$ cat config.mk
export PLATFORM = ihp-sg13g2
export DESIGN_NAME = aes_stream_ctrl
export DESIGN_NICKNAME = d
export VERILOG_FILES = /design/src/rtl/aes_stream_ctrl.sv
export SDC_FILE = /design/constraint.sdc
export NUM_CORES = 1
export LEC_CHECK = 0
export BUFFER_PORTS_ARGS = -buffer_cell sg13g2_buf_2
export CORE_AREA = 25 25 327 330
export DETAILED_ROUTE_END_ITERATION = 8
export DIE_AREA = 0 0 352 355
export PLACE_DENSITY = 0.65
export SYNTH_ARGS = -nofsm -noshare
export SYNTH_HDL_FRONTEND = slang
export SYNTH_SLANG_ARGS = --single-unit
$ cat constraint.sdc
create_clock -name i_Clk -period 1.4 [get_ports i_Clk]
set_clock_uncertainty 0.2 [all_clocks]
set_input_delay 0.14 -clock i_Clk [delete_from_list [all_inputs] [get_ports i_Clk]]
set_output_delay 0.14 -clock i_Clk [all_outputs]
set_load 0.02 [all_outputs]
$ cat src/rtl/aes_stream_ctrl.sv
// aes_stream_ctrl: byte-stream front end for an AES core. Packs 16 input bytes
// into a block, pulses start with key/mode, waits for done, streams 16 bytes out.
// Latency: start the cycle after the 16th byte; first output byte the cycle after done.
// Backpressure: o_InReady low outside COLLECT; output bytes hold while i_OutReady is low.
//
// Ports:
//   i_Clk, i_Rst                         clock, synchronous active-high reset
//   i_InByte/i_InValid/o_InReady         byte input handshake
//   o_OutByte/o_OutValid/i_OutReady      byte output handshake
//   i_Key, i_fEnc                        key and mode, latched with the 16th input byte
//   o_AesStart/o_AesEnc/o_AesText/o_AesKey  request to the AES core
//   i_AesData, i_AesDone                 result from the AES core
//   o_fBusy                              block in flight (START, WAIT or EMIT)
//   o_fTimeout                           sticky: core did not finish in TIMEOUT_CYC cycles
module aes_stream_ctrl #(
  parameter int TIMEOUT_CYC = 1024,
  parameter int CNT_W       = 16
) (
  input  logic         i_Clk,
  input  logic         i_Rst,
  input  logic [127:0] i_Key,
  input  logic         i_fEnc,
  input  logic [7:0]   i_InByte,
  input  logic         i_InValid,
  output logic         o_InReady,
  output logic [7:0]   o_OutByte,
  output logic         o_OutValid,
  input  logic         i_OutReady,
  output logic         o_AesStart,
  output logic         o_AesEnc,
  output logic [127:0] o_AesText,
  output logic [127:0] o_AesKey,
  input  logic [127:0] i_AesData,
  input  logic         i_AesDone,
  output logic         o_fBusy,
  output logic         o_fTimeout
);

  typedef enum logic [1:0] {
    S_COLLECT = 2'd0,
    S_START   = 2'd1,
    S_WAIT    = 2'd2,
    S_EMIT    = 2'd3
  } state_t;

  localparam logic [CNT_W-1:0] TMO_LAST = CNT_W'(TIMEOUT_CYC - 1);

  state_t           state;
  logic [3:0]       byte_cnt;   // input byte index in COLLECT, output byte index in EMIT
  logic [CNT_W-1:0] tmo_cnt;
  logic [127:0]     out_sr;     // bytes still to be emitted after o_OutByte, MSB first

  assign o_InReady = (state == S_COLLECT);
  assign o_fBusy   = (state != S_COLLECT);

  always_ff @(posedge i_Clk) begin
    if (i_Rst) begin
      state      <= S_COLLECT;
      byte_cnt   <= 4'd0;
      tmo_cnt    <= '0;
      out_sr     <= '0;
      o_AesStart <= 1'b0;
      o_AesEnc   <= 1'b1;
      o_AesText  <= '0;
      o_AesKey   <= '0;
      o_OutByte  <= 8'd0;
      o_OutValid <= 1'b0;
      o_fTimeout <= 1'b0;
    end else begin
      o_AesStart <= 1'b0;
      case (state)
        S_COLLECT: begin
          if (i_InValid) begin
            // Byte k lands at [127-8k -: 8]; ~byte_cnt is 15-k for a 4-bit count.
            o_AesText[{~byte_cnt, 3'b000} +: 8] <= i_InByte;
            byte_cnt <= byte_cnt + 4'd1;
            if (byte_cnt == 4'd15) begin
              o_AesKey   <= i_Key;
              o_AesEnc   <= i_fEnc;
              o_AesStart <= 1'b1;
              o_fTimeout <= 1'b0;
              state      <= S_START;
            end
          end
        end
        S_START: begin
          tmo_cnt <= '0;
          state   <= S_WAIT;
        end
        S_WAIT: begin
          // Done takes priority over a timeout expiring on the same cycle.
          if (i_AesDone) begin
            o_OutByte  <= i_AesData[127:120];
            out_sr     <= {i_AesData[119:0], 8'h00};
            o_OutValid <= 1'b1;
            byte_cnt   <= 4'd0;
            state      <= S_EMIT;
          end else if (tmo_cnt == TMO_LAST) begin
            o_fTimeout <= 1'b1;
            byte_cnt   <= 4'd0;
            state      <= S_COLLECT;
          end else if (tmo_cnt != '1) begin
            tmo_cnt <= tmo_cnt + 1'b1;
          end
        end
        S_EMIT: begin
          if (i_OutReady) begin
            if (byte_cnt == 4'd15) begin
              o_OutValid <= 1'b0;
              byte_cnt   <= 4'd0;
              state      <= S_COLLECT;
            end else begin
              byte_cnt  <= byte_cnt + 4'd1;
              o_OutByte <= out_sr[127:120];
              out_sr    <= {out_sr[119:0], 8'h00};
            end
          end
        end
        default: state <= S_COLLECT;
      endcase
    end
  end

endmodule

$ cat ihp-sg13g2_excerpts/config.mk
# From ihp-sg13g2/config.mk (excerpt)
# The design's config.mk overrides what is set with ?=.
export DONT_USE_CELLS += \
sg13g2_lgcp_1 \
sg13g2_sighold \
sg13g2_slgcp_1 \
sg13g2_dfrbp_2
export IO_PLACER_V ?= Metal2
export IO_PLACER_H ?= Metal3
export MIN_ROUTING_LAYER    ?= Metal2
export MAX_ROUTING_LAYER    ?= Metal5
$ cat ihp-sg13g2_excerpts/tech.lef
# From ihp-sg13g2/lef/sg13g2_tech.lef (excerpt)
LAYER Metal1
  TYPE ROUTING ;
  DIRECTION HORIZONTAL ;
  PITCH 0.42 ;
  WIDTH 0.16 ;
END Metal1
LAYER Metal2
  TYPE ROUTING ;
  DIRECTION VERTICAL ;
  PITCH 0.48 ;
  WIDTH 0.20 ;
END Metal2
LAYER Metal3
  TYPE ROUTING ;
  DIRECTION HORIZONTAL ;
  PITCH 0.42 ;
  WIDTH 0.20 ;
END Metal3
LAYER Metal4
  TYPE ROUTING ;
  DIRECTION VERTICAL ;
  PITCH 0.48 ;
  WIDTH 0.20 ;
END Metal4
LAYER Metal5
  TYPE ROUTING ;
  DIRECTION HORIZONTAL ;
  PITCH 0.42 ;
  WIDTH 0.20 ;
END Metal5
# From ihp-sg13g2/lef/sg13g2_stdcell.lef (excerpt)
SITE CoreSite
  CLASS CORE ;
  SIZE 0.48 BY 3.78 ;
END CoreSite
$ cat ihp-sg13g2_excerpts/setRC.tcl
# From ihp-sg13g2/setRC.tcl (excerpt)
# Resistance in kohm and capacitance in pF, per um of wire. Final timing uses extracted values instead.
set_layer_rc -layer Metal2 -resistance 2.53519E-03 -capacitance 1.69121E-04
set_layer_rc -layer Metal3 -resistance 1.54329E-03 -capacitance 1.82832E-04
set_layer_rc -layer Metal4 -resistance 6.31424E-04 -capacitance 1.66454E-04
set_layer_rc -layer Metal5 -resistance 6.84051E-04 -capacitance 8.57431E-05
set_wire_rc -signal -resistance 2.07259E-03 -capacitance 1.73072E-04
set_wire_rc -clock -resistance 2.48603E-03 -capacitance 1.44812E-04
$ cat ihp-sg13g2_excerpts/cells.lib
/* Parts of the Liberty data used for synthesis and timing (excerpt, values as in the source). It
   holds, for a selection of cell families, the type with the most total area after synthesis of the
   first run. It also covers part of the worst setup path after synthesis of the first run. Delay
   tables are given for some arcs of that path. Everything else is left out. */
/* ihp-sg13g2/lib/sg13g2_stdcell_typ_1p20V_25C.lib */
library (sg13g2_stdcell_typ_1p20V_25C) {
  delay_model : table_lookup;
  capacitive_load_unit (1,pf);
  leakage_power_unit : "1pW";
  time_unit : "1ns";
  voltage_unit : "1V";
  nom_temperature : 25;
  nom_voltage : 1.2;
  operating_conditions (sg13g2_stdcell_typ_1p20V_25C) {
    process : 1;
    temperature : 25;
    voltage : 1.2;
  }
  lu_table_template (TIMING_DELAY_7x7ds1) {
    variable_1 : input_net_transition;
    variable_2 : total_output_net_capacitance;
  }
  cell (sg13g2_a21oi_1) {
    area : 9.072;
    cell_leakage_power : 114.477;
    pin (Y) {
      direction : "output";
      function : "!((A1*A2)+B1)";
    }
    pin (A1) {
      direction : "input";
      capacitance : 0.00301392;
      rise_capacitance : 0.00298592;
      fall_capacitance : 0.00304192;
    }
    pin (A2) {
      direction : "input";
      capacitance : 0.00304949;
      rise_capacitance : 0.00309582;
      fall_capacitance : 0.00300316;
    }
    pin (B1) {
      direction : "input";
      capacitance : 0.00287829;
      rise_capacitance : 0.0029488;
      fall_capacitance : 0.00280779;
    }
  }
  cell (sg13g2_buf_4) {
    area : 14.5152;
    pin (X) {
      direction : "output";
      function : "A";
      timing () {
        related_pin : "A";
        timing_sense : positive_unate;
        timing_type : combinational;
        cell_fall (TIMING_DELAY_7x7ds1) {
          index_1 ("0.0186, 0.0966, 0.174, 0.3294, 0.6408, 1.263, 2.5074");
          index_2 ("0.001, 0.0936, 0.156, 0.2592, 0.432, 0.72, 1.2");
          values ( \
            "0.0624446, 0.126646, 0.162059, 0.219971, 0.3164, 0.47678, 0.744084", \
            "0.0998451, 0.165055, 0.200625, 0.258456, 0.354944, 0.515315, 0.782426", \
            "0.124525, 0.191821, 0.227359, 0.285247, 0.381483, 0.541902, 0.809068", \
            "0.159644, 0.231784, 0.267445, 0.325087, 0.421314, 0.581694, 0.848629", \
            "0.206049, 0.287523, 0.324136, 0.381138, 0.476863, 0.636349, 0.903047", \
            "0.260422, 0.356317, 0.393672, 0.451581, 0.546171, 0.704788, 0.970741", \
            "0.316414, 0.433542, 0.476436, 0.536923, 0.632485, 0.792146, 1.05667" \
          );
        }
      }
    }
    pin (A) {
      direction : "input";
      capacitance : 0.00370215;
      rise_capacitance : 0.0038592;
      fall_capacitance : 0.00354511;
    }
  }
  cell (sg13g2_dfrbpq_1) {
    area : 48.9888;
    cell_leakage_power : 510.516;
    pin (Q) {
      direction : "output";
      function : "IQ";
    }
    pin (CLK) {
      direction : "input";
      capacitance : 0.00276968;
      rise_capacitance : 0.00296935;
      fall_capacitance : 0.00253673;
    }
    pin (D) {
      direction : "input";
      capacitance : 0.00141962;
      rise_capacitance : 0.00140953;
      fall_capacitance : 0.00142972;
    }
    pin (RESET_B) {
      direction : "input";
      capacitance : 0.00508666;
      rise_capacitance : 0.00509659;
      fall_capacitance : 0.00507838;
    }
    ff (IQ,IQN) {
      clear : "RESET_B'";
      clocked_on : "CLK";
      next_state : "D";
    }
  }
  cell (sg13g2_nand2_1) {
    area : 7.2576;
    cell_leakage_power : 81.2456;
    pin (Y) {
      direction : "output";
      function : "!(A*B)";
    }
    pin (A) {
      direction : "input";
      capacitance : 0.00288593;
      rise_capacitance : 0.00292764;
      fall_capacitance : 0.00284422;
    }
    pin (B) {
      direction : "input";
      capacitance : 0.00297812;
      rise_capacitance : 0.00309603;
      fall_capacitance : 0.0028602;
    }
  }
  cell (sg13g2_nand4_1) {
    area : 10.8864;
    pin (Y) {
      direction : "output";
      function : "!(A*B*C*D)";
      timing () {
        related_pin : "B";
        timing_sense : negative_unate;
        timing_type : combinational;
        cell_fall (TIMING_DELAY_7x7ds1) {
          index_1 ("0.0186, 0.0966, 0.174, 0.3294, 0.6408, 1.263, 2.5074");
          index_2 ("0.001, 0.0234, 0.039, 0.0648, 0.108, 0.18, 0.3");
          values ( \
            "0.0712232, 0.249198, 0.371532, 0.573904, 0.912287, 1.4768, 2.41725", \
            "0.0971045, 0.281225, 0.404159, 0.607289, 0.945852, 1.51009, 2.45048", \
            "0.115536, 0.311595, 0.435433, 0.638403, 0.97753, 1.54208, 2.48256", \
            "0.142168, 0.366828, 0.495835, 0.701153, 1.0408, 1.60588, 2.54714", \
            "0.179651, 0.458491, 0.602686, 0.821321, 1.16821, 1.73442, 2.67545", \
            "0.235331, 0.597597, 0.774187, 1.02576, 1.4034, 1.98936, 2.93715", \
            "0.322433, 0.80121, 1.02814, 1.34115, 1.78887, 2.44142, 3.4374" \
          );
        }
      }
    }
    pin (A) {
      direction : "input";
      capacitance : 0.00287103;
      rise_capacitance : 0.00290247;
      fall_capacitance : 0.00283958;
    }
    pin (B) {
      direction : "input";
      capacitance : 0.00301034;
      rise_capacitance : 0.00310698;
      fall_capacitance : 0.00291369;
    }
    pin (C) {
      direction : "input";
      capacitance : 0.00302907;
      rise_capacitance : 0.00313842;
      fall_capacitance : 0.00291972;
    }
    pin (D) {
      direction : "input";
      capacitance : 0.00299934;
      rise_capacitance : 0.00312127;
      fall_capacitance : 0.00287742;
    }
  }
  cell (sg13g2_or3_1) {
    area : 12.7008;
    pin (X) {
      direction : "output";
      function : "(A+B+C)";
      timing () {
        related_pin : "B";
        timing_sense : positive_unate;
        timing_type : combinational;
        cell_fall (TIMING_DELAY_7x7ds1) {
          index_1 ("0.0186, 0.0966, 0.174, 0.3294, 0.6408, 1.263, 2.5074");
          index_2 ("0.001, 0.0234, 0.039, 0.0648, 0.108, 0.18, 0.3");
          values ( \
            "0.128107, 0.203094, 0.240933, 0.300179, 0.396809, 0.556906, 0.823261", \
            "0.156272, 0.231527, 0.269774, 0.328907, 0.425563, 0.585704, 0.852069", \
            "0.177169, 0.254006, 0.292505, 0.351961, 0.448708, 0.608977, 0.87564", \
            "0.209146, 0.28931, 0.328312, 0.388304, 0.485781, 0.645965, 0.91237", \
            "0.253286, 0.340232, 0.380473, 0.440705, 0.538595, 0.699444, 0.966367", \
            "0.31122, 0.411361, 0.453286, 0.516435, 0.613602, 0.774322, 1.04102", \
            "0.38955, 0.50993, 0.557556, 0.623937, 0.725409, 0.886033, 1.15326" \
          );
        }
      }
    }
    pin (A) {
      direction : "input";
      capacitance : 0.00259423;
      rise_capacitance : 0.00260481;
      fall_capacitance : 0.00258366;
    }
    pin (B) {
      direction : "input";
      capacitance : 0.00252763;
      rise_capacitance : 0.00256438;
      fall_capacitance : 0.00249088;
    }
    pin (C) {
      direction : "input";
      capacitance : 0.00240308;
      rise_capacitance : 0.00249939;
      fall_capacitance : 0.00230678;
    }
  }
}
The excerpt's cells in the synthesized netlist of the first run:

Instances and area
* dfrbpq_1: count 410, total area 20085.4 sq um
* nand2_1: count 497, total area 3607.0 sq um
* a21oi_1: count 271, total area 2458.5 sq um
* buf_4: count 31, total area 450.0 sq um
* nand4_1: count 14, total area 152.4 sq um
* or3_1: count 2, total area 25.4 sq um
* types not in the excerpt (30): count 875, total area 9273.0 sq um
* all cells: count 2100, total area 36051.8 sq um

Worst setup path after synthesis of the first run, arc by arc:

OpenSTA, ideal clock, no wires.

* kind: register -> register
* launch clock arrival: 0.0000 ns

Arc by arc
* dfrbpq_1: arc CLK->Q, edges rise->rise, slew at the input 0.0000 ns, fanout 1, output load 0.0087 pF, arc delay 0.1698 ns, output arrival 0.1698 ns
* buf_8: arc A->X, edges rise->rise, slew at the input 0.0467 ns, fanout 5, output load 0.0152 pF, arc delay 0.0751 ns, output arrival 0.2449 ns
* nand4_1: arc B->Y, edges rise->fall, slew at the input 0.0225 ns, fanout 1, output load 0.0036 pF, arc delay 0.0928 ns, output arrival 0.3376 ns
* buf_4: arc A->X, edges fall->fall, slew at the input 0.0793 ns, fanout 4, output load 0.0170 pF, arc delay 0.1028 ns, output arrival 0.4405 ns
* or3_1: arc B->X, edges fall->fall, slew at the input 0.0300 ns, fanout 1, output load 0.0036 pF, arc delay 0.1408 ns, output arrival 0.5812 ns
* buf_4: arc A->X, edges fall->fall, slew at the input 0.0362 ns, fanout 5, output load 0.0154 pF, arc delay 0.0809 ns, output arrival 0.6621 ns
* o21ai_1: arc A1->Y, edges fall->rise, slew at the input 0.0274 ns, fanout 1, output load 0.0087 pF, arc delay 0.1242 ns, output arrival 0.7863 ns
* buf_8: arc A->X, edges rise->rise, slew at the input 0.1229 ns, fanout 6, output load 0.0308 pF, arc delay 0.1140 ns, output arrival 0.9003 ns
* buf_16: arc A->X, edges rise->rise, slew at the input 0.0334 ns, fanout 10, output load 0.0470 pF, arc delay 0.0723 ns, output arrival 0.9726 ns
* a21oi_2: arc A2->Y, edges rise->fall, slew at the input 0.0263 ns, fanout 1, output load 0.0030 pF, arc delay 0.0477 ns, output arrival 1.0202 ns
* a221oi_1: arc B2->Y, edges fall->rise, slew at the input 0.0361 ns, fanout 1, output load 0.0014 pF, arc delay 0.1175 ns, output arrival 1.1377 ns

* arrival time: 1.1377 ns
* data required time: 1.0620 ns
* setup slack: -0.0757 ns

==> flow_metrics.py, run 1 <==
metrics = {
    "placed_design": {
        "place.gp.congestion": 0.618,
        "dp_cells": 3196,
        "io_buffer_count": 539,
        "place_hpwl_mm": 81.5,
    },
    "layout": {
        "fin_nets": 3852,
        "regArea_mm2": 0.0201,
        "multi_input_comb_area_mm2": 0.0163,
        "final_util_pct": 65.0,
        "num-fill-cells": 4055,
        "layout-drive-gt1-share_pct": 42.5,
        "syn2layout_area_growth_pct": 64.3,
        "stdcell_count": 3585,
        "n_antenna_cell": 0,
    },
    "routing": {
        "drcViolationCount": 0,
        "metal3_length_mm": 53.3,
        "via_per_inst": 5.60,
        "wire_per_inst_um": 33.5,
        "vias": 20065,
        "drtPass1Iterations": 5,
        "wl_mm": 120,
        "wl_metal4_mm": 6.60,
        "ant_nets": 0,
        "first_iter_violations": 1474,
        "wl_metal2_mm": 59.9,
    },
    "clock_tree": {
        "htree_levels": 3,
        "clock_sinks": 410,
        "cts_tree": "done",
        "ctsLongestPathBuffers": 3,
        "clock_tree.root_cell": "buf_16",
        "clk_pin_slew_ns": 0.03,
        "numCtsBuffers": 61,
        "clock_latency_ns": 0.29,
    },
    "sta": {
        "setup-violations-final": 85,
        "relSlewSlack_pct": 89.3,
        "rsz0062_at_grt": "true",
        "period_share_pct": 107,
        "maxSlewViolCount": 0,
        "max_freq_mhz": 670,
        "tightest_slew_ns": 0.268,
        "drv_fanout": 0,
        "hold_slack_ns": 0.0923,
        "layout_setup_ws_ns": -0.0934,
        "finalCriticalPeriod_ns": 1.49,
        "finalSetupTns_ns": -1.99,
        "finalHoldViolations": 0,
    },
    "synthesis": {
        "ys_seq_elements": 410,
        "synth_top_area_share_pct": 55.7,
        "ys_types": 36,
        "netlist_area_mm2": 0.0361,
        "ys_seq_area_share_pct": 55.7,
        "avgSynthCellArea_um2": 17.2,
        "yosysTopAreaCell": "dfrbpq_1",
        "synthTopCellsByArea": "dfrbpq_1 56%, nand2_1 10%, a21oi_1 6.8%",
        "yosysWarnings": 1,
        "syn_inst": 2100,
    },
    "worst_setup_path": {
        "crit_required_ns": 1.35,
        "slowest_delay_ns": 0.21,
        "crit_chain": "buf_1 > nand3_1 > buf_1 > a21oi_2 > buf_8 > buf_16 > buf_8 > nor2_2 > nor3_2",
        "cpLargestDelayFamily": "buffers and inverters",
        "ff2ff_setup_slack_ns": -0.09,
        "cp_slowest_cell": "dfrbpq_2",
        "arrival_ns": 1.44,
        "crit_buf_inv": 5,
        "crit_path_max_fanout": 8,
        "critPathLaunchType": "flop",
        "end_kind": "flop",
        "crit_type": "flop to flop",
    },
    "global_route": {
        "track_usage_pct": 11.1,
        "grt_pass1_vias": 20155,
        "grt_pass1_wl_mm": 158,
        "antenna_found_initial": 0,
        "grt_overflow": 0,
        "grt_max_degree": 9,
    },
    "die": {
        "taps": 0,
        "die-area_mm2": 0.125,
        "die_h_um": 355,
        "coreArea_mm2": 0.0912,
        "io_pins": 540,
        "rows": 80,
        "die_w_um": 352,
        "start_util_pct": 39.6,
    },
    "power": {
        "pwr_density_cell_mw_per_mm2": 474,
        "design_power_total_mw": 28.0,
        "p_leak_nw": 2610,
        "vdd_ir_drop_max_mv": 16.2,
    },
    "run_status": {
        "violations": "setup timing",
        "status": "complete, but fails checks",
    },
    "hold_path": {
        "hold_class": "flop to flop",
    },
    "job": {
        "maxCapViolations": 0,
    },
}
## layer usage
layer | GRT usage, % | vias up | part of all wire [%]
Metal5 | 0 | - | 0.12
Metal4 | 0.649 | 14 | 5.5
Metal3 | 18.9 | 778 | 44
Metal2 | 25.3 | 9480 | 50
Metal1 | - | 9793 | -
## cell usage in the layout (no fill, tap or decap), types with 2 or more instances in the layout
cell,instances
a21oi_1,116
a21oi_2,160
a221oi_1,9
a22oi_1,10
and2_1,14
and3_1,2
and4_1,2
buf_1,172
buf_16,142
buf_2,592
buf_4,23
buf_8,83
dfrbpq_1,401
dfrbpq_2,9
dlygate4sd3_1,267
inv_1,19
inv_2,2
mux2_1,122
nand2_1,282
nand2_2,217
nand2b_1,38
nand2b_2,3
nand3_1,15
nand3b_1,4
nand4_1,14
nor2_1,116
nor2_2,165
nor2b_2,2
nor3_1,15
nor3_2,110
nor4_1,2
nor4_2,7
o21ai_1,20
or2_1,7
or2_2,5
or3_1,2
tiehi,410
## worst reg2reg max path: stages (launching register included)
cell	delay [ns]
dfrbpq_2	0.21
buf_1	0.08
nand3_1	0.16
buf_1	0.12
a21oi_2	0.09
buf_8	0.13
buf_16	0.10
buf_8	0.08
nor2_2	0.03
nor3_2	0.14
## metrics by stage
| step | cell area (um2) | setup WS, ns |
|---|---|---|
| 3_3_place_gp | 45300 | -0.173 |
| 3_5_place_dp | 45300 | -0.193 |
| 4_1_cts | 53200 | -0.0464 |
| 6_report | 59200 | -0.0934 |
| 5_1_grt | 59200 | -0.172 |
| 2_1_floorplan | 39000 | -0.0676 |
## cells in the mapped netlist (all sizes together)
cell type    n
a21o         2
a21oi      276
a221oi       9
a22oi       10
and2        15
and3         2
and4         2
buf        203
dfrbpq     410
inv         21
mux2       122
nand2      499
nand2b      41
nand3       15
nand3b       4
nand4       14
nor2       281
nor2b        3
nor3       125
nor4         9
o21ai       20
or2         12
or3          2
or4          1
tiehi        1
xor2         1
## repair_timing
item,4_1_cts,5_1_grt
hold buffers,267,0
endpoints found under the setup margin,301,376
pin swaps,23,347
resized for setup,71,874
endpoints found under the hold margin,322,0
setup buffers,23,37
## flip-flops by register name, summed over array words and instances, names as in the netlist
register / cells
tmo_cnt: 16
o_AesKey: 128
o_fTimeout: 1
o_OutValid: 1
state: 2
o_OutByte: 8
byte_cnt: 4
out_sr: 120
o_AesText: 128
o_AesStart: 1
o_AesEnc: 1
## cell families after synthesis
group / count (synthesis) / synth area share, %
AND/OR/NAND/NOR: 1025 / 22.3
flip-flops: 410 / 55.7
AO/OA/AOI/OAI: 317 / 8.26
buffers and inverters: 224 / 7.49
multiplexers: 122 / 6.14
XOR/XNOR: 1 / 0.0403
other: 1 / 0.0201
## power by group
group | total, mW | switching, mW | internal [mW]
logic | 1.61 | 0.779 | 0.826
registers | 15.9 | 0.0215 | 15.9
clock network | 10.5 | 3.65 | 6.85
total | 28.0 | 4.46 | 23.6
## cell type report
type / count / share of cell area (%)
inverter: 21 / 0.199
multi-input combinational: 1465 / 27.6
timing repair buffer: 1213 / 28.2
tie: 410 / 5.02
sequential: 410 / 33.9
clock buffer: 66 / 5.05
## worst paths after layout
kind	startpoint	to	cells after the start
worst min-delay path	o_AesKey[42]	o_AesKey[42]	2
worst min register to register	o_AesKey[42]	o_AesKey[42]	2
worst max register to register	state[0]	out_sr[19]	9
worst max-delay path	state[0]	out_sr[19]	9
No activity file was read; power rests on OpenSTA's default activity.
==> inputs of run 2 (changes only) <==
ABC_AREA = 1   (was default)
CORE_AREA = 25 25 316 319   (was 25 25 327 330)
CTS_CLUSTER_SIZE = 6   (was default)
DIE_AREA = 0 0 341 344   (was 0 0 352 355)
PLACE_DENSITY = 0.66   (was 0.65)
==> run 2 against run 1 <==
The flow finishes with violations (fanout limit, setup timing); clock power is 37% higher; global-route usage is 0.91 points higher; first-iteration DRC count is 8.2% higher; register-to-register slack worse by 0.30 ns; via count is 4.4% higher; core utilization is 4.9 points higher; worst hold slack worse by 0.0087 ns; count of clock-buffer cells in the layout is 33 higher.
==> flow_metrics.py, run 2 <==
metrics = {
    "run_status": {
        "status": "complete, but fails checks",
        "violations": "fanout limit, setup timing",
    },
    "sta": {
        "drv_fanout": 1,
        "layout_setup_ws_ns": -0.398,
        "hold_slack_ns": 0.0836,
        "rsz0062_at_grt": "true",
        "tightest_slew_ns": 0.260,
        "finalSetupTns_ns": -57.26,
        "maxSlewViolCount": 0,
        "setup-violations-final": 384,
        "max_freq_mhz": 556,
        "relSlewSlack_pct": 89.6,
        "finalCriticalPeriod_ns": 1.80,
        "period_share_pct": 128,
        "finalHoldViolations": 0,
    },
    "routing": {
        "ant_nets": 0,
        "wl_metal2_mm": 64.8,
        "first_iter_violations": 1595,
        "metal3_length_mm": 44.7,
        "wl_metal4_mm": 7.57,
        "wire_per_inst_um": 31.7,
        "via_per_inst": 5.66,
        "drcViolationCount": 0,
        "vias": 20942,
        "drtPass1Iterations": 5,
        "wl_mm": 117,
    },
    "global_route": {
        "grt_max_degree": 17,
        "grt_overflow": 0,
        "grt_pass1_vias": 20188,
        "grt_pass1_wl_mm": 160,
        "track_usage_pct": 12.0,
        "antenna_found_initial": 1,
    },
    "placed_design": {
        "io_buffer_count": 539,
        "place_hpwl_mm": 77.9,
        "place.gp.congestion": 0.608,
        "dpl-instance-area_mm2": 0.0449,
        "dp_slack_ns": -0.419,
    },
    "layout": {
        "layout_common_cells": "610 x buf_2, 427 x a21oi_1, 410 x tiehi, 405 x dfrbpq_1, 380 x o21ai_1",
        "syn2layout_area_growth_pct": 76.7,
        "final_util_pct": 69.9,
        "reg_top3": "o_AesKey (128), o_AesText (128), out_sr (120)",
        "final_common_cell": "buf_2",
        "layout-drive-gt1-share_pct": 29.7,
        "num-fill-cells": 3405,
        "n_antenna_cell": 0,
        "postLayoutCellArea_mm2": 0.0591,
        "fin_nets": 3960,
    },
    "clock_tree": {
        "ctsLongestPathBuffers": 3,
        "clk_pin_slew_ns": 0.02,
        "clock_latency_ns": 0.33,
        "clock_sinks": 410,
        "clock_tree.root_cell": "buf_16",
        "cts_tree": "done",
        "numCtsBuffers": 86,
        "htree_levels": 4,
    },
    "synthesis": {
        "synthTopCellsByArea": "dfrbpq_1 60%, a21oi_1 14%, o21ai_1 10%",
        "ys.flop_type": "dfrbpq_1",
        "yosysWarnings": 1,
        "yosysTopAreaCell": "dfrbpq_1",
        "netlist_area_mm2": 0.0334,
        "avgSynthCellArea_um2": 16.6,
        "ys_seq_area_share_pct": 60.1,
        "ys_seq_elements": 410,
        "synth_most_common_cell": "a21oi_1",
        "yosys-top-cells-count": "511 x a21oi_1, 410 x dfrbpq_1, 380 x o21ai_1",
        "synth_top_area_share_pct": 60.1,
        "ys_types": 26,
        "syn_inst": 2009,
    },
    "power": {
        "p_leak_nw": 2300,
        "pwr_density_cell_mw_per_mm2": 669,
        "vdd_ir_drop_max_mv": 17.9,
    },
    "hold_path": {
        "hold_class": "flop to flop",
        "holdPathStages": 2,
    },
    "worst_setup_path": {
        "crit_required_ns": 1.40,
        "arrival_ns": 1.80,
        "crit_path_max_fanout": 8,
        "crit_type": "flop to flop",
        "cpLargestDelayFamily": "simple AND/OR/NAND/NOR gates",
        "reg2reg_depth": 13,
        "critPathLaunchType": "flop",
        "critPathMostFrequentCell": "nor3_2",
        "end_kind": "flop",
        "crit_chain": "inv_1 > nor3_2 > nand4_1 > nor3_2 > nand4_1 > nor3_2 > nand3_1 > nand2_2 > nand2_2 > buf_4 > nand2_1 > nand2_1 > nor2_1",
        "cp_slowest_cell": "nand4_1",
        "cp_num_cells": 13,
        "slowest_delay_ns": 0.19,
        "crit_buf_inv": 2,
    },
    "die": {
        "die_w_um": 341,
        "die_h_um": 344,
        "start_util_pct": 39.6,
        "die-area_mm2": 0.117,
        "rows": 77,
        "coreArea_mm2": 0.0845,
        "taps": 0,
        "io_pins": 540,
    },
    "job": {
        "maxCapViolations": 0,
    },
}
-- run 2: changes by cell type after synthesis, moves of 26 or more --
| cell | previous run | this run |
|---|---|---|
| nor2b_1 | 2 | 123 |
| nor2_1 | 277 | 65 |
| nor3_1 | 123 | 16 |
| buf_4 | 31 | 1 |
| mux2_1 | 122 | 0 |
| nand2b_1 | 41 | 1 |
| a21oi_1 | 271 | 511 |
| o21ai_1 | 20 | 380 |
| inv_1 | 21 | 228 |
| buf_8 | 48 | 3 |
| nand2_1 | 497 | 45 |
| buf_1 | 87 | 148 |
| buf_2 | 36 | 10 |
-- run 2: worst paths after layout --
kind / from / end / slack [ns]
hold reg to reg: o_AesText[67] / o_AesText[67] / 0.08
setup reg to reg: tmo_cnt[3] / tmo_cnt[4] / -0.40
setup / recovery: tmo_cnt[3] / tmo_cnt[4] / -0.40
hold / removal: o_AesText[67] / o_AesText[67] / 0.08
-- run 2: cell families (layout without fill, tap and decap cells) --
group	count (synthesis)	count (layout)	synth area share [%]
AND/OR/NAND/NOR	302	302	7.83
flip-flops	410	410	60.1
other	1	410	0.0217
AO/OA/AOI/OAI	902	902	24.5
buffers and inverters	394	1678	7.56
-- run 2: stage by stage --
step / total power, mW / std cells
3_3_place_gp: 22.7 / 3184
2_1_floorplan: 21.0 / 2418
6_report: 39.5 / 3702
3_5_place_dp: 22.9 / 3192
4_1_cts: 38.5 / 3658
5_1_grt: 40.5 / 3702
-- run 2: report_power, final --
group          total (mW)  switching, mW  internal, mW
clock network        14.4           4.32          10.1
registers            18.0          0.453          17.6
logic                7.14           3.29          3.85
total                39.5           8.06          31.5
-- run 2: routing by layer --
metal	track usage [%]	vias up	share of wire, %
Metal3	16.9	947	38
Metal4	1.06	14	6.5
Metal1	-	10080	-
Metal5	0	-	0.067
Metal2	31.6	9901	55
-- run 2: timing repair --
item,4_1_cts,5_1_grt
setup buffers,101,72
hold buffers,268,0
pin swaps,41,91
resized for setup,278,200
setup endpoints to repair,385,408
hold endpoints to repair,308,0
-- run 2: worst reg2reg max path, delay by kind of cell (launching register included) --
kind	cells	stage delay, ns
buffers and inverters	2	0.17
DFF	1	0.18
and+or+nand+nor	11	1.12
-- run 2: layout make-up --
type | count | area (um2) | area share, %
sequential | 410 | 20100 | 34.0
timing repair buffer | 1347 | 18800 | 31.8
multi-input combinational | 1204 | 11500 | 19.4
clock buffer | 99 | 4410 | 7.47
tie | 410 | 2980 | 5.04
inverter | 231 | 1310 | 2.22
clock inverter | 1 | 10.9 | 0.0184
==> inputs of run 3 (changes only) <==
REMOVE_ABC_BUFFERS = 1   (was default)
==> run 3 against run 2 <==
The flow still finishes with violations (fanout limit, setup timing); sequential power hardly changed; global-route usage is 0.36 points higher; worst hold slack worse by 0.055 ns; combinational power is 11% lower; critical endpoint is now tmo_cnt[10].
==> flow_metrics.py, run 3 (same netlist as run 2, synthesis figures left out) <==
metrics = {
    "hold_path": {
        "hold_class": "input pin to flop",
        "min_to": "out_sr[105]",
        "worstHoldStart": "i_Rst",
        "holdPathStages": 6,
    },
    "routing": {
        "via_per_inst": 5.67,
        "ant_nets": 0,
        "vias": 20739,
        "drcViolationCount": 0,
        "wl_mm": 115,
        "wire_per_inst_um": 31.5,
        "drtPass1Iterations": 5,
        "first_iter_violations": 1666,
    },
    "power": {
        "vdd_ir_drop_max_mv": 16.5,
        "p_leak_nw": 2370,
        "design_power_total_mw": 38.7,
        "pwr_density_cell_mw_per_mm2": 681,
    },
    "layout": {
        "fin_nets": 3915,
        "layout_common_cells": "595 x buf_2, 482 x a21oi_1, 410 x tiehi, 408 x dfrbpq_1, 380 x o21ai_1",
        "layout-drive-gt1-share_pct": 26.4,
        "syn2layout_area_growth_pct": 70.0,
        "num-fill-cells": 3611,
        "final_util_pct": 67.3,
        "final_common_cell": "buf_2",
        "n_antenna_cell": 0,
        "reg_top3": "o_AesKey (128), o_AesText (128), out_sr (120)",
    },
    "worst_setup_path": {
        "ff2ff_setup_slack_ns": -0.41,
        "cp_slowest_cell": "dfrbpq_1",
        "slowest_delay_ns": 0.19,
        "end_kind": "flop",
        "critPathMostFrequentCell": "nand2_2",
        "crit_chain": "nand2_2 > nor3_2 > nand4_1 > nor3_2 > nand4_1 > nor3_2 > nand3_1 > nand2_2 > nand2_2 > buf_1 > nand2_2 > nor2b_2",
        "reg2reg_depth": 12,
        "arrival_ns": 1.82,
        "crit_required_ns": 1.42,
        "crit_path_max_fanout": 6,
        "critPathLaunchType": "flop",
        "reg2reg_from": "tmo_cnt[1]",
        "crit_type": "flop to flop",
        "reg2reg_to": "tmo_cnt[10]",
    },
    "global_route": {
        "metal3_usage_pct": 17.5,
        "gr-usage-metal4_pct": 1.37,
        "grt.busiest_layer": "Metal2",
        "grt_pass1_wl_mm": 163,
        "grt_max_degree": 17,
        "antenna_found_initial": 0,
        "gr-usage-metal2_pct": 32.1,
        "track_usage_pct": 12.3,
        "grt_overflow": 0,
        "grt_pass1_vias": 20595,
    },
    "clock_tree": {
        "ctsLongestPathBuffers": 3,
        "cts_tree": "done",
        "clock_tree.root_cell": "buf_16",
        "htree_levels": 4,
        "clock_sinks": 410,
        "clock_latency_ns": 0.33,
        "numCtsBuffers": 86,
        "clk_pin_slew_ns": 0.02,
    },
    "die": {
        "die_w_um": 341,
        "rows": 77,
        "start_util_pct": 39.6,
        "coreArea_mm2": 0.0845,
        "io_pins": 540,
        "die_h_um": 344,
        "die-area_mm2": 0.117,
        "taps": 0,
    },
    "sta": {
        "finalCriticalPeriod_ns": 1.81,
        "relSlewSlack_pct": 87.9,
        "tightest_slew_ns": 0.303,
        "layout_setup_ws_ns": -0.407,
        "period_share_pct": 129,
        "setup-violations-final": 387,
        "max_freq_mhz": 553,
        "finalSetupTns_ns": -50.72,
        "maxSlewViolCount": 0,
        "drv_fanout": 1,
        "rsz0062_at_grt": "true",
        "hold_slack_ns": 0.0290,
        "finalHoldViolations": 0,
    },
    "placed_design": {
        "place_hpwl_mm": 77.5,
        "io_buffer_count": 539,
        "place.gp.congestion": 0.602,
    },
    "run_status": {
        "violations": "fanout limit, setup timing",
        "status": "complete, but fails checks",
    },
    "job": {
        "maxCapViolations": 0,
    },
}
run 3: changes by cell type in the layout (fill, tap and decap cells not counted), sizes merged:
cell,previous run,this run
buf,1178,1127
dlygate4sd3,268,272
run 3: stage by stage:
step / instances / area (um2) / setup WS [ns]
floorplan: 2255 / 35100 / -5.80
global placement: 3200 / 44200 / -0.277
detailed placement: 3206 / 44300 / -0.443
CTS: 3638 / 56400 / -0.342
global route: 3655 / 56800 / -0.563
finish: 3655 / 56800 / -0.407
run 3: power by group:
part	internal [mW]	switching, mW
combinational	3.32	3.04
clock	10.0	4.30
sequential	17.5	0.441
run 3: worst max-delay path by stage:
stage	start	end	slack, ns	cells past startpoint
floorplan	state[0]	o_AesEnc	-5.80	7
global placement	tmo_cnt[1]	tmo_cnt[4]	-0.28	13
detailed placement	byte_cnt[1]	o_AesKey[75]	-0.44	12
CTS	tmo_cnt[1]	tmo_cnt[2]	-0.34	13
global route	tmo_cnt[0]	tmo_cnt[2]	-0.56	13
finish	tmo_cnt[1]	tmo_cnt[10]	-0.41	12
run 3: layer usage:
| metal | wire length, um | up-vias |
|---|---|---|
| Metal1 | - | 10009 |
| Metal2 | 60800 | 9736 |
| Metal3 | 45700 | 988 |
| Metal4 | 8540 | 6 |
| Metal5 | 20 | - |
run 3: layout make-up:
| type | instances | area, um2 | share of cell area (%) |
|---|---|---|---|
| multi-input cells | 1204 | 11100 | 19.5 |
| flip-flops and latches | 410 | 20100 | 35.3 |
| repair buffers | 1302 | 17000 | 29.8 |
| clock inverters | 1 | 10.9 | 0.0191 |
| inverters | 231 | 1300 | 2.29 |
| tie cells | 410 | 2980 | 5.23 |
| clock buffers | 97 | 4400 | 7.74 |
run 3: repair_timing:
item	4_1_cts	5_1_grt
setup endpoints to repair	393	409
hold endpoints to repair	338	4
setup buffers	85	28
pin swaps	38	28
hold buffers	270	2
resized for setup	262	60
run 3: critical path: cells and delay by family, from the launching register on:
kind,cells,cell delay (ns)
buffers and inverters,1,0.15
flip-flops,1,0.19
AND/OR/NAND/NOR,11,1.16
